**src/rtl/mem_access_ctrl_if.sv**
```systemverilog
// Data-bus bundle between the MEM-stage access controller and the memory port.
// The controller is the master; the memory side answers with addr_ok/data_ok.
interface mem_access_ctrl_if;
    logic        data_req;
    logic        data_wr;
    logic [1:0]  data_size;
    logic [31:0] data_addr;
    logic [3:0]  data_wstrb;
    logic [31:0] data_wdata;
    logic        data_addr_ok;
    logic        data_data_ok;
    logic [31:0] data_rdata;

    modport master (
        output data_req, data_wr, data_size, data_addr, data_wstrb, data_wdata,
        input  data_addr_ok, data_data_ok, data_rdata
    );

    modport slave (
        input  data_req, data_wr, data_size, data_addr, data_wstrb, data_wdata,
        output data_addr_ok, data_data_ok, data_rdata
    );
endinterface

```
**src/rtl/mem_access_ctrl.sv**
```systemverilog
// MEM-stage load/store controller: alignment check, lane steering, and a
// request/wait/done handshake with the data bus that stalls the pipeline.
module mem_access_ctrl (
    input  logic                clk,
    input  logic                rst,
    input  logic                mem_en,
    input  logic                mem_wr,
    input  logic [1:0]          size_con,
    input  logic [31:0]         addr,
    input  logic [31:0]         wdata,
    input  logic                flush,
    mem_access_ctrl_if.master   bus,
    output logic                stall,
    output logic                done,
    output logic [31:0]         rdata_out,
    output logic                adel,
    output logic                ades
);

    typedef enum logic [1:0] {
        IDLE = 2'd0,
        REQ  = 2'd1,
        WAIT = 2'd2,
        DONE = 2'd3
    } state_e;

    typedef enum logic [1:0] {
        SZ_NONE = 2'b00,
        SZ_WORD = 2'b01,
        SZ_HALF = 2'b10,
        SZ_BYTE = 2'b11
    } size_e;

    state_e      state_q, state_d;
    logic        wr_q, wr_d;
    logic [1:0]  size_q, size_d;
    logic [31:0] addr_q, addr_d;
    logic [3:0]  strb_q, strb_d;
    logic [31:0] wdata_q, wdata_d;
    logic [31:0] rdata_q, rdata_d;
    logic        drop_q, drop_d;

    logic        active;
    logic        misaligned;
    logic        accept;
    logic        capture_ok;

    assign active     = mem_en && (size_con != SZ_NONE) && !flush;
    assign misaligned = ((size_con == SZ_WORD) && (addr[1:0] != 2'b00)) ||
                        ((size_con == SZ_HALF) && addr[0]);
    // Inputs only matter in IDLE; gating with rst keeps outputs quiet in reset.
    assign accept     = !rst && (state_q == IDLE) && active && !misaligned;
    assign adel       = !rst && (state_q == IDLE) && active && misaligned && !mem_wr;
    assign ades       = !rst && (state_q == IDLE) && active && misaligned && mem_wr;

    // A flush arriving in the same cycle as data_ok must already suppress capture.
    assign capture_ok = !(drop_q || flush);

    always_comb begin
        state_d = state_q;
        wr_d    = wr_q;
        size_d  = size_q;
        addr_d  = addr_q;
        strb_d  = strb_q;
        wdata_d = wdata_q;
        rdata_d = rdata_q;
        drop_d  = drop_q;
        stall   = 1'b0;
        done    = 1'b0;

        case (state_q)
            IDLE: begin
                if (accept) begin
                    state_d = REQ;
                    stall   = 1'b1;
                    wr_d    = mem_wr;
                    addr_d  = addr;
                    case (size_con)
                        SZ_WORD: begin
                            size_d  = 2'd2;
                            strb_d  = 4'b1111;
                            wdata_d = wdata;
                        end
                        SZ_HALF: begin
                            size_d  = 2'd1;
                            strb_d  = addr[1] ? 4'b1100 : 4'b0011;
                            wdata_d = {2{wdata[15:0]}};
                        end
                        default: begin
                            size_d  = 2'd0;
                            strb_d  = 4'b0001 << addr[1:0];
                            wdata_d = {4{wdata[7:0]}};
                        end
                    endcase
                    if (!mem_wr) begin
                        strb_d = '0;
                    end
                end
            end
            REQ: begin
                stall = 1'b1;
                if (flush) begin
                    drop_d = 1'b1;
                end
                if (bus.data_addr_ok) begin
                    if (bus.data_data_ok) begin
                        state_d = DONE;
                        if (capture_ok) begin
                            rdata_d = bus.data_rdata;
                        end
                    end else begin
                        state_d = WAIT;
                    end
                end
            end
            WAIT: begin
                stall = 1'b1;
                if (flush) begin
                    drop_d = 1'b1;
                end
                if (bus.data_data_ok) begin
                    state_d = DONE;
                    if (capture_ok) begin
                        rdata_d = bus.data_rdata;
                    end
                end
            end
            DONE: begin
                done    = !drop_q;
                drop_d  = 1'b0;
                state_d = IDLE;
            end
            default: begin
                state_d = IDLE;
            end
        endcase
    end

    always_ff @(posedge clk or posedge rst) begin
        if (rst) begin
            state_q <= IDLE;
            wr_q    <= 1'b0;
            size_q  <= '0;
            addr_q  <= '0;
            strb_q  <= '0;
            wdata_q <= '0;
            rdata_q <= '0;
            drop_q  <= 1'b0;
        end else begin
            state_q <= state_d;
            wr_q    <= wr_d;
            size_q  <= size_d;
            addr_q  <= addr_d;
            strb_q  <= strb_d;
            wdata_q <= wdata_d;
            rdata_q <= rdata_d;
            drop_q  <= drop_d;
        end
    end

    assign bus.data_req   = (state_q == REQ);
    assign bus.data_wr    = wr_q;
    assign bus.data_size  = size_q;
    assign bus.data_addr  = addr_q;
    assign bus.data_wstrb = strb_q;
    assign bus.data_wdata = wdata_q;
    assign rdata_out      = rdata_q;

endmodule

```
**src/flat_wrapper.sv**
```systemverilog
// flat-port wrapper written by rule: the top's interface ports become plain ports
module mem_access_ctrl_flat 
  (clk, rst, mem_en, mem_wr, size_con, addr, wdata, flush, stall, done, rdata_out, adel, ades, bus_data_req, bus_data_wr, bus_data_size, bus_data_addr, bus_data_wstrb, bus_data_wdata, bus_data_addr_ok, bus_data_data_ok, bus_data_rdata);
  mem_access_ctrl_if bus_i ();
  input  logic clk;
  input  logic rst;
  input  logic mem_en;
  input  logic mem_wr;
  input  logic [1:0] size_con;
  input  logic [31:0] addr;
  input  logic [31:0] wdata;
  input  logic flush;
  output logic stall;
  output logic done;
  output logic [31:0] rdata_out;
  output logic adel;
  output logic ades;
  output wire logic [$bits(bus_i.data_req)-1:0] bus_data_req;
  output wire logic [$bits(bus_i.data_wr)-1:0] bus_data_wr;
  output wire logic [$bits(bus_i.data_size)-1:0] bus_data_size;
  output wire logic [$bits(bus_i.data_addr)-1:0] bus_data_addr;
  output wire logic [$bits(bus_i.data_wstrb)-1:0] bus_data_wstrb;
  output wire logic [$bits(bus_i.data_wdata)-1:0] bus_data_wdata;
  input wire logic [$bits(bus_i.data_addr_ok)-1:0] bus_data_addr_ok;
  input wire logic [$bits(bus_i.data_data_ok)-1:0] bus_data_data_ok;
  input wire logic [$bits(bus_i.data_rdata)-1:0] bus_data_rdata;
  assign bus_data_req = bus_i.data_req;
  assign bus_data_wr = bus_i.data_wr;
  assign bus_data_size = bus_i.data_size;
  assign bus_data_addr = bus_i.data_addr;
  assign bus_data_wstrb = bus_i.data_wstrb;
  assign bus_data_wdata = bus_i.data_wdata;
  assign bus_i.data_addr_ok = bus_data_addr_ok;
  assign bus_i.data_data_ok = bus_data_data_ok;
  assign bus_i.data_rdata = bus_data_rdata;
  mem_access_ctrl u_core (.clk(clk), .rst(rst), .mem_en(mem_en), .mem_wr(mem_wr), .size_con(size_con), .addr(addr), .wdata(wdata), .flush(flush), .bus(bus_i), .stall(stall), .done(done), .rdata_out(rdata_out), .adel(adel), .ades(ades));
endmodule
```
**config.mk**
```make
export PLATFORM = ihp-sg13g2
export DESIGN_NAME = mem_access_ctrl_flat
export DESIGN_NICKNAME = d
export VERILOG_FILES = /design/src/rtl/mem_access_ctrl_if.sv /design/src/rtl/mem_access_ctrl.sv /design/src/flat_wrapper.sv
export SDC_FILE = /design/constraint.sdc
export NUM_CORES = 1
export LEC_CHECK = 0
export ABC_AREA = 1
export BUFFER_PORTS_ARGS = -buffer_cell sg13g2_buf_2
export CORE_UTILIZATION = 46
export CTS_BUF_LIST = sg13g2_buf_8
export DETAILED_ROUTE_END_ITERATION = 8
export PLACE_DENSITY_LB_ADDON = 0.2
export SKIP_CTS_REPAIR_TIMING = 1
export SYNTH_ARGS = -nofsm -noshare
export SYNTH_HDL_FRONTEND = slang
export SYNTH_SLANG_ARGS = --single-unit
```
**constraint.sdc**
```tcl
create_clock -name clk -period 2.5 [get_ports clk]
set_input_delay 0.125 -clock clk [delete_from_list [all_inputs] [get_ports clk]]
set_output_delay 0.125 -clock clk [all_outputs]
set_load 0.1 [all_outputs]
```
==> results.sh, run 1 <==
export IMPL_worstPathCellList="nor2_1, o21ai_1, nor2_1, nand2_1, buf_1, nand2_1, buf_2"
export IMPL_tap_cells=0
export IMPL_drv_fanout=1
export IMPL_gr_total_overflow=0
export IMPL_grt_max_degree=17
export IMPL_antenna_found_initial=0
export IMPL_worst_path_max_delay_cell="buf_2"
export IMPL_fill_cells=1090
export IMPL_dpl_worst_slack_ps=944
export IMPL_cp_data_arrival_time_ps=1400
export IMPL_drive_gt1_share_pct=27.7
export IMPL_syn_instance_count=580
export IMPL_path_clk_slew_ps=30
export IMPL_ios=213
export IMPL_critical_path_class="flip-flop to output port"
export IMPL_tns_ps=0
export IMPL_layout_min_cycle_time_ps=1520
export IMPL_tritoncts="built"
export IMPL_drt_initial_drc_count=148
export IMPL_cap_violations=0
export IMPL_clock_sinks=106
export IMPL_crit_required_ps=2380
export IMPL_core_mm2=0.0189
export IMPL_worstSetupStartpointType="flip-flop"
export IMPL_power_leakage_nw=536
export IMPL_vias=4362
export IMPL_yosysMostFrequentCell="nand2_1"
export IMPL_outcome="finished with violations"
export IMPL_rsz0062_at_grt="no"
export IMPL_yosysTopAreaCell="dfrbpq_1"
export IMPL_root_buffer="buf_8"
export IMPL_grt_use_total_pct=9.00
export IMPL_multi_input_area_mm2=0.00315
export IMPL_dr_pass1_iters=4
export IMPL_grt_pass1_wl_mm=31.0
export IMPL_start_util_pct=47.3
export IMPL_die_h_um=175
export IMPL_rr_worst_depth=10
export IMPL_rows=36
export IMPL_synth_top_cells_by_area="dfrbpq_1 58%, nand2_1 26%, nand3_1 4.1%"
export IMPL_num_antenna_cells=0
export IMPL_setup_ws_ps=978
export IMPL_max_freq_mhz=657
export IMPL_syn_area_mm2=0.00896
export IMPL_ys_warn_count=1
export IMPL_rr_endpoint="u_core.bus.data_addr[17]"
export IMPL_min_path_cells=3
export IMPL_critPathBufInv=2
export IMPL_gp_congestion=0.579
export IMPL_hp_start="addr[21]"
export IMPL_die_area_mm2=0.0305
export IMPL_powerDensity_mw_per_mm2=753
export IMPL_synthTopCellsByCount="319 x nand2_1, 106 x dfrbpq_1, 40 x nand3_1"
export IMPL_rrSetupSlack_ps=990
export IMPL_setup_violations=0
export IMPL_fin_worst_skew_ps=2.31
export IMPL_synth_fp_nets=685
export IMPL_cp_max_fo=7
export IMPL_wirelength_metal2_mm=10.6
export IMPL_min_to="u_core.bus.data_addr[21]"
export IMPL_yosysSeqAreaShare_pct=58.0
export IMPL_cpPeakStageDelay_ps=230
export IMPL_metal3WireLength_mm=9.46
export IMPL_synth_distinct_cells=15
export IMPL_grt_pass1_vias=4625
export IMPL_yosysTopAreaCellShare_pct=58.0
export IMPL_crit_family="simple AND/OR/NAND/NOR gates"
export IMPL_synth_main_ff_cell="dfrbpq_1"
export IMPL_cts_buffers=17
export IMPL_syn2layout_area_growth_pct=25.9
export IMPL_slew_headroom_pct=90.1
export IMPL_finalHoldViolations=0
export IMPL_routed_wl_mm=20.4
export IMPL_wl_metal4_um=398
export IMPL_critPathLaunch="u_core.state_q[1]"
export IMPL_whs_ps=64.9
export IMPL_htreeDepth=4
export IMPL_ant_nets=0
export IMPL_end_kind="output port"
export IMPL_synth_area_per_cell_um2=15.4
export IMPL_place_hpwl_mm=17.1
export IMPL_via_per_inst=5.18
export IMPL_irDropWorstVdd_uv=29700
export IMPL_worstSkewPairLatency_ps=230
export IMPL_nNetsFinal=943
export IMPL_route_detailed_drc=0
export IMPL_timing_final_crit_share_pct=60.9
export IMPL_violations="max-fanout violations"
export IMPL_cts_buffer_depth=2
export IMPL_holdCritPathClass="input port to flip-flop"
export IMPL_port_buffers=212
export IMPL_slew_viol_final=0
export IMPL_reg2reg_from="u_core.state_q[1]"
export IMPL_ys_ff_latch=106
export IMPL_routedWlPerCell_um=24.3
export IMPL_die_w_um=175
export IMPL_regArea_mm2=0.00519
export IMPL_tightest_slew_ps=248
==> power by group <==
group	internal [mW]	total, mW	switching (mW)
Clock	0.503	0.897	0.394
Sequential	3.37	3.63	0.259
Combinational	0.702	3.96	3.26
==> layer usage <==
| layer | up-vias | part of all wire [%] | global-route usage [%] |
|---|---|---|---|
| Metal1 | 2385 | - | - |
| Metal2 | 1923 | 52 | 21.9 |
| Metal3 | 54 | 46 | 14.8 |
| Metal4 | 0 | 1.9 | 0 |
| Metal5 | - | 0 | 0 |
==> state kept, by name (all words and copies together), names as in the netlist <==
name,flops
u_core.bus.data_addr,32
u_core.bus.data_size,2
u_core.bus.data_wdata,32
u_core.bus.data_wr,1
u_core.bus.data_wstrb,4
u_core.drop_q,1
u_core.rdata_out,32
u_core.state_q,2
==> metrics by stage <==
step / util [%] / cell area [µm²] / power (mW) / instances
after floorplan: - / 8960 / 6.76 / 580
after global placement: 57.3 / 10800 / 7.61 / 819
after detailed placement: 57.3 / 10800 / 7.65 / 819
after global routing: 59.5 / 11300 / 8.81 / 842
after CTS: 59.5 / 11300 / 8.56 / 842
final: 59.5 / 11300 / 8.49 / 842
==> how the worst max path moves through the flow <==
stage,end,slack (ps),cells after the start
CTS,stall,940,7
global route,stall,790,7
floorplan,ades,440,5
global placement,u_core.bus.data_wdata[12],950,7
finish,stall,980,7
detailed placement,u_core.bus.data_wdata[15],940,7
==> placed cells by master (no fill, tap or decap), types with 6 or more instances in the layout <==
cell / count
inv_1: 34
buf_1: 58
dfrbpq_1: 106
nor2b_1: 6
o21ai_1: 20
buf_2: 212
nand2_1: 319
nor2_1: 22
nand3_1: 40
buf_8: 17
==> worst register-to-register path: stages, from the launching register on <==
cell and delay, ps:
dfrbpq_1 190, nor2_1 120, inv_1 80, nor2_1 70, nand2_1 60, nor2_2 140, buf_1 210, buf_1 190
buf_1 190, nand2_1 80, nand2_1 50
==> cells by family after synthesis <==
logic type / count (synthesis) / share of synthesized area (%)
AO/OA/AOI/OAI: 23 / 2.33
XOR/XNOR: 1 / 0.162
buffers and inverters: 60 / 6.89
flip-flops: 106 / 58.0
AND/OR/NAND/NOR: 390 / 32.7
==> final cells by class <==
class / instances / share of cell area, %
inverters: 29 / 1.42
clock inverters: 6 / 0.290
multi-input cells: 414 / 27.9
repair buffers: 270 / 20.8
flip-flops and latches: 106 / 46.0
clock buffers: 17 / 3.56
No activity file was read; power rests on OpenSTA's default activity.
==> run 2: changes to the inputs <==
Clock period 2.5 ns to 1.4 ns, I/O delays scaled along.
==> run 2 against run 1 <==
Compared with the run above: the run still ends with max-fanout violations unresolved; hold slack worse by 54 ps; combinational power is 82% higher; critical path depth stayed put; cell count is 3.0% higher; die area stayed put; clock skew is 1.7 ps higher; cell area is 5.0% higher; sequential power is 79% higher; utilization is 3.0 points higher.
==> results.sh, run 2 (synthesis gave the netlist of run 1 again) <==
export IMPL_outcome="finished with violations"
export IMPL_violations="max-fanout violations"
export IMPL_gp_congestion=0.565
export IMPL_core_mm2=0.0189
export IMPL_setup_ws_ps=191
export IMPL_tns_ps=0
export IMPL_root_buffer="buf_8"
export IMPL_routed_wl_mm=21.1
export IMPL_fill_cells=1040
export IMPL_powerDensity_mw_per_mm2=1290
export IMPL_grt_use_total_pct=9.18
export IMPL_start_util_pct=47.3
export IMPL_cap_violations=0
export IMPL_wirelength_metal2_mm=11.4
export IMPL_cts_buffers=17
export IMPL_end_kind="output port"
export IMPL_rsz0062_at_grt="no"
export IMPL_die_area_mm2=0.0305
export IMPL_clock_sinks=106
export IMPL_rrSetupSlack_ps=190
export IMPL_grt_pass1_wl_mm=31.6
export IMPL_crit_required_ps=1330
export IMPL_layout_min_cycle_time_ps=1210
export IMPL_fin_worst_skew_ps=4.05
export IMPL_timing_final_crit_share_pct=86.4
export IMPL_slew_viol_final=0
export IMPL_setup_violations=0
export IMPL_place_hpwl_mm=17.3
export IMPL_tightest_slew_ps=245
export IMPL_ios=213
export IMPL_dr_pass1_iters=4
export IMPL_port_buffers=212
export IMPL_grt_pass1_vias=4705
export IMPL_vias=4483
export IMPL_critical_path_class="flip-flop to output port"
export IMPL_worstPathCellList="nor2_1, o21ai_1, nor2_2, nand2_2, buf_2, nand2_1, buf_16"
export IMPL_metal3WireLength_mm=9.38
export IMPL_slew_headroom_pct=90.2
export IMPL_worst_path_max_delay_cell="dfrbpq_1"
export IMPL_die_w_um=175
export IMPL_worstSetupStartpointType="flip-flop"
export IMPL_finalPower_mw=15.3
export IMPL_max_freq_mhz=827
export IMPL_rr_worst_depth=8
export IMPL_route_detailed_drc=0
export IMPL_die_h_um=175
export IMPL_syn2layout_area_growth_pct=32.2
export IMPL_rows=36
export IMPL_drv_fanout=1
export IMPL_tritoncts="built"
export IMPL_nNetsFinal=968
export IMPL_holdCritPathClass="input port to flip-flop"
export IMPL_cp_max_fo=7
export IMPL_mostFrequentLayoutCell="nand2_1"
export IMPL_path_clk_slew_ps=30
export IMPL_routedWlPerCell_um=24.3
export IMPL_dpl_worst_slack_ps=189
export IMPL_finalHoldViolations=0
export IMPL_drive_gt1_share_pct=28.7
export IMPL_cpPeakStageDelay_ps=200
export IMPL_final_cell_mix="318 x nand2_1, 214 x buf_2, 106 x dfrbpq_1"
export IMPL_drt_initial_drc_count=178
export IMPL_via_per_inst=5.17
export IMPL_grt_max_degree=17
export IMPL_worstSkewPairLatency_ps=230
export IMPL_antenna_found_initial=0
export IMPL_num_antenna_cells=0
export IMPL_min_path_cells=3
export IMPL_cts_buffer_depth=2
export IMPL_wl_metal4_um=315
export IMPL_power_leakage_nw=515
export IMPL_htreeDepth=4
export IMPL_gr_total_overflow=0
export IMPL_ant_nets=0
export IMPL_tap_cells=0
export IMPL_cp_data_arrival_time_ps=1140
export IMPL_irDropWorstVdd_uv=21700
## run 2: changes by cell type in the layout (fill, tap and decap cells not counted), moves of 2 or more
cell and change:
dlygate4sd3_1 +17, buf_8 +5, buf_1 -3, buf_16 +3, buf_2 +2, nor2_1 -2
nor2_2 +2, nor2b_1 -2, nor2b_2 +2
## run 2: layout make-up
cell class,instances,area (µm²),area share (%)
Sequential cell,106,5190,43.8
Multi-Input combinational cell,414,3170,26.7
Timing Repair Buffer,295,2890,24.4
Clock buffer,17,401,3.39
Inverter,29,163,1.38
Clock inverter,6,32.7,0.276
## run 2: final timing paths
check,startpoint,end
worst max-delay path,u_core.state_q[1],stall
worst min-delay path,addr[14],u_core.bus.data_addr[14]
worst max register to register,u_core.state_q[1],u_core.rdata_out[3]
worst min register to register,u_core.bus.data_size[1],u_core.bus.data_size[1]
max in group asynchronous,rst,u_core.bus.data_addr[21]
min in group asynchronous,rst,u_core.state_q[1]
## run 2: stage by stage
step	cell area [µm²]	hold WS [ps]	util [%]	std cells
2_1_floorplan	8970	173	-	580
3_3_place_gp	11100	238	58.7	827
3_5_place_dp	11100	242	58.7	827
4_1_cts	11500	-10.0	61.0	850
5_1_grt	11800	0.296	62.5	867
6_report	11800	11.4	62.5	867
## run 2: per-layer routing
metal   vias to the layer above  track usage [%]  part of all wire (%)
Metal1                     2442                -                     -
Metal2                     1991             23.3                    54
Metal5                        -                0                     0
Metal3                       50             14.5                    44
Metal4                        0                0                   1.5
## run 2: where the power goes
part | internal (mW) | switching, mW | total (mW)
Clock | 0.898 | 0.704 | 1.60
Combinational | 1.37 | 5.83 | 7.21
Sequential | 6.02 | 0.470 | 6.49
## run 2: worst max-delay path: cells and delay by family (launching register included)
kind            cells  cell delay (ps)
compound gates      1               80
buf+inv             2              240
flops               1              200
simple gates        4              380
==> run 3: changes to the inputs <==
Settings changed: RECOVER_POWER from default to 25.
==> run 3 against run 2 <==
Compared with the run above: the flow still finishes with violations (max-fanout violations); first-iteration DRC count is 6.7% higher; register-to-register slack hardly changed; sequential cell count stayed put; total power is 0.41% lower; global-route usage stayed put; sequential power hardly changed; clock-buffer cell count stayed put; maximum frequency is 0.21% lower; non-clock buffer count stayed put; highest routed layer unchanged.
==> results.sh, run 3 (synthesis gave the netlist of run 1 again) <==
export IMPL_tightest_slew_ps=444
export IMPL_gp_congestion=0.565
export IMPL_port_buffers=212
export IMPL_slew_viol_final=0
export IMPL_mostFrequentLayoutCell="nand2_1"
export IMPL_grt_max_degree=17
export IMPL_routed_wl_mm=21.1
export IMPL_irDropWorstVdd_uv=18700
export IMPL_ios=213
export IMPL_drive_gt1_share_pct=26.4
export IMPL_nNetsFinal=968
export IMPL_holdCritPathClass="input port to flip-flop"
export IMPL_gr_total_overflow=0
export IMPL_fin_worst_skew_ps=5.31
export IMPL_violations="max-fanout violations"
export IMPL_antenna_found_initial=0
export IMPL_route_detailed_drc=0
export IMPL_cts_buffer_depth=2
export IMPL_via_per_inst=5.16
export IMPL_die_h_um=175
export IMPL_start_util_pct=47.3
export IMPL_timing_final_crit_share_pct=86.6
export IMPL_powerDensity_mw_per_mm2=1290
export IMPL_tritoncts="built"
export IMPL_tap_cells=0
export IMPL_end_kind="output port"
export IMPL_grt_use_total_pct=9.18
export IMPL_syn2layout_area_growth_pct=31.8
export IMPL_root_buffer="buf_8"
export IMPL_grt_pass1_wl_mm=31.6
export IMPL_setup_violations=0
export IMPL_core_mm2=0.0189
export IMPL_drt_initial_drc_count=190
export IMPL_cap_violations=0
export IMPL_worstSetupStartpointType="flip-flop"
export IMPL_layout_min_cycle_time_ps=1210
export IMPL_critical_path_class="flip-flop to output port"
export IMPL_outcome="finished with violations"
export IMPL_final_cell_mix="318 x nand2_1, 195 x buf_2, 106 x dfrbpq_1"
export IMPL_routedWlPerCell_um=24.3
export IMPL_dp_cells=827
export IMPL_fin_area_mm2=0.0118
export IMPL_path_clk_slew_ps=30
export IMPL_finalHoldViolations=0
export IMPL_cp_data_arrival_time_ps=1140
export IMPL_rows=36
export IMPL_ant_nets=0
export IMPL_finalPower_mw=15.2
export IMPL_die_w_um=175
export IMPL_htreeDepth=4
export IMPL_dpl_instance_area_mm2=0.0111
export IMPL_cts_buffers=17
export IMPL_final_core_util_pct=62.3
export IMPL_dr_pass1_iters=4
export IMPL_vias=4475
export IMPL_drv_fanout=1
export IMPL_power_leakage_nw=514
export IMPL_place_hpwl_mm=17.3
export IMPL_clock_sinks=106
export IMPL_die_area_mm2=0.0305
export IMPL_tns_ps=0
export IMPL_num_antenna_cells=0
export IMPL_worstSkewPairLatency_ps=230
export IMPL_slew_headroom_pct=82.3
export IMPL_cp_max_fo=7
export IMPL_grt_pass1_vias=4705
export IMPL_crit_required_ps=1330
export IMPL_max_freq_mhz=825
export IMPL_layout_cells_non_filler=867
export IMPL_rsz0062_at_grt="no"
[run 3: changes by cell type in the layout (fill, tap and decap cells not counted)]
| cell | before | now |
|---|---|---|
| buf_2 | 214 | 195 |
| inv_1 | 34 | 35 |
| inv_4 | 1 | 0 |
| buf_1 | 55 | 74 |
[run 3: path summary, 6_finish.rpt]
path,start,endpoint,slack [ps],cells after the start
worst max-delay path,u_core.state_q[1],stall,190,7
worst min-delay path,bus_data_rdata[7],u_core.rdata_out[7],10,3
worst max register to register,u_core.state_q[1],u_core.rdata_out[3],190,8
worst min register to register,u_core.bus.data_addr[3],u_core.bus.data_addr[3],280,2
max in group asynchronous,rst,u_core.bus.data_addr[21],520,5
min in group asynchronous,rst,u_core.state_q[1],260,3
[run 3: metrics by stage]
stage	setup WS (ps)	hold slack (ps)
after floorplan	-108	173
after global placement	222	238
after detailed placement	189	242
after CTS	28.4	-10.0
after global routing	49.6	0.296
final	188	11.9
[run 3: cell type report]
class	instances	area, µm²
clock buffer	17	401
clock inverter	6	32.7
fill	1052	7140
inverter	29	158
multi-input combinational	414	3170
sequential	106	5190
timing repair buffer	295	2850
[run 3: metal layers]
layer   track usage, %  routed length [µm]
Metal3            14.5                9350
Metal5               0                   0
Metal2            23.3               11300
Metal4               0                 421
[run 3: worst max-delay path, stage by stage, from the launching register on]
cell and delay [ps]:
dfrbpq_1 200, nor2_1 120, o21ai_1 80, nor2_2 90, nand2_2 80, buf_2 130
nand2_1 100, buf_16 110
[run 3: report_power, final]
| group | total (mW) | switching (mW) | internal [mW] |
|---|---|---|---|
| registers | 6.49 | 0.466 | 6.02 |
| logic | 7.15 | 5.83 | 1.32 |
| clock network | 1.60 | 0.704 | 0.898 |
| total | 15.2 | 7.00 | 8.24 |
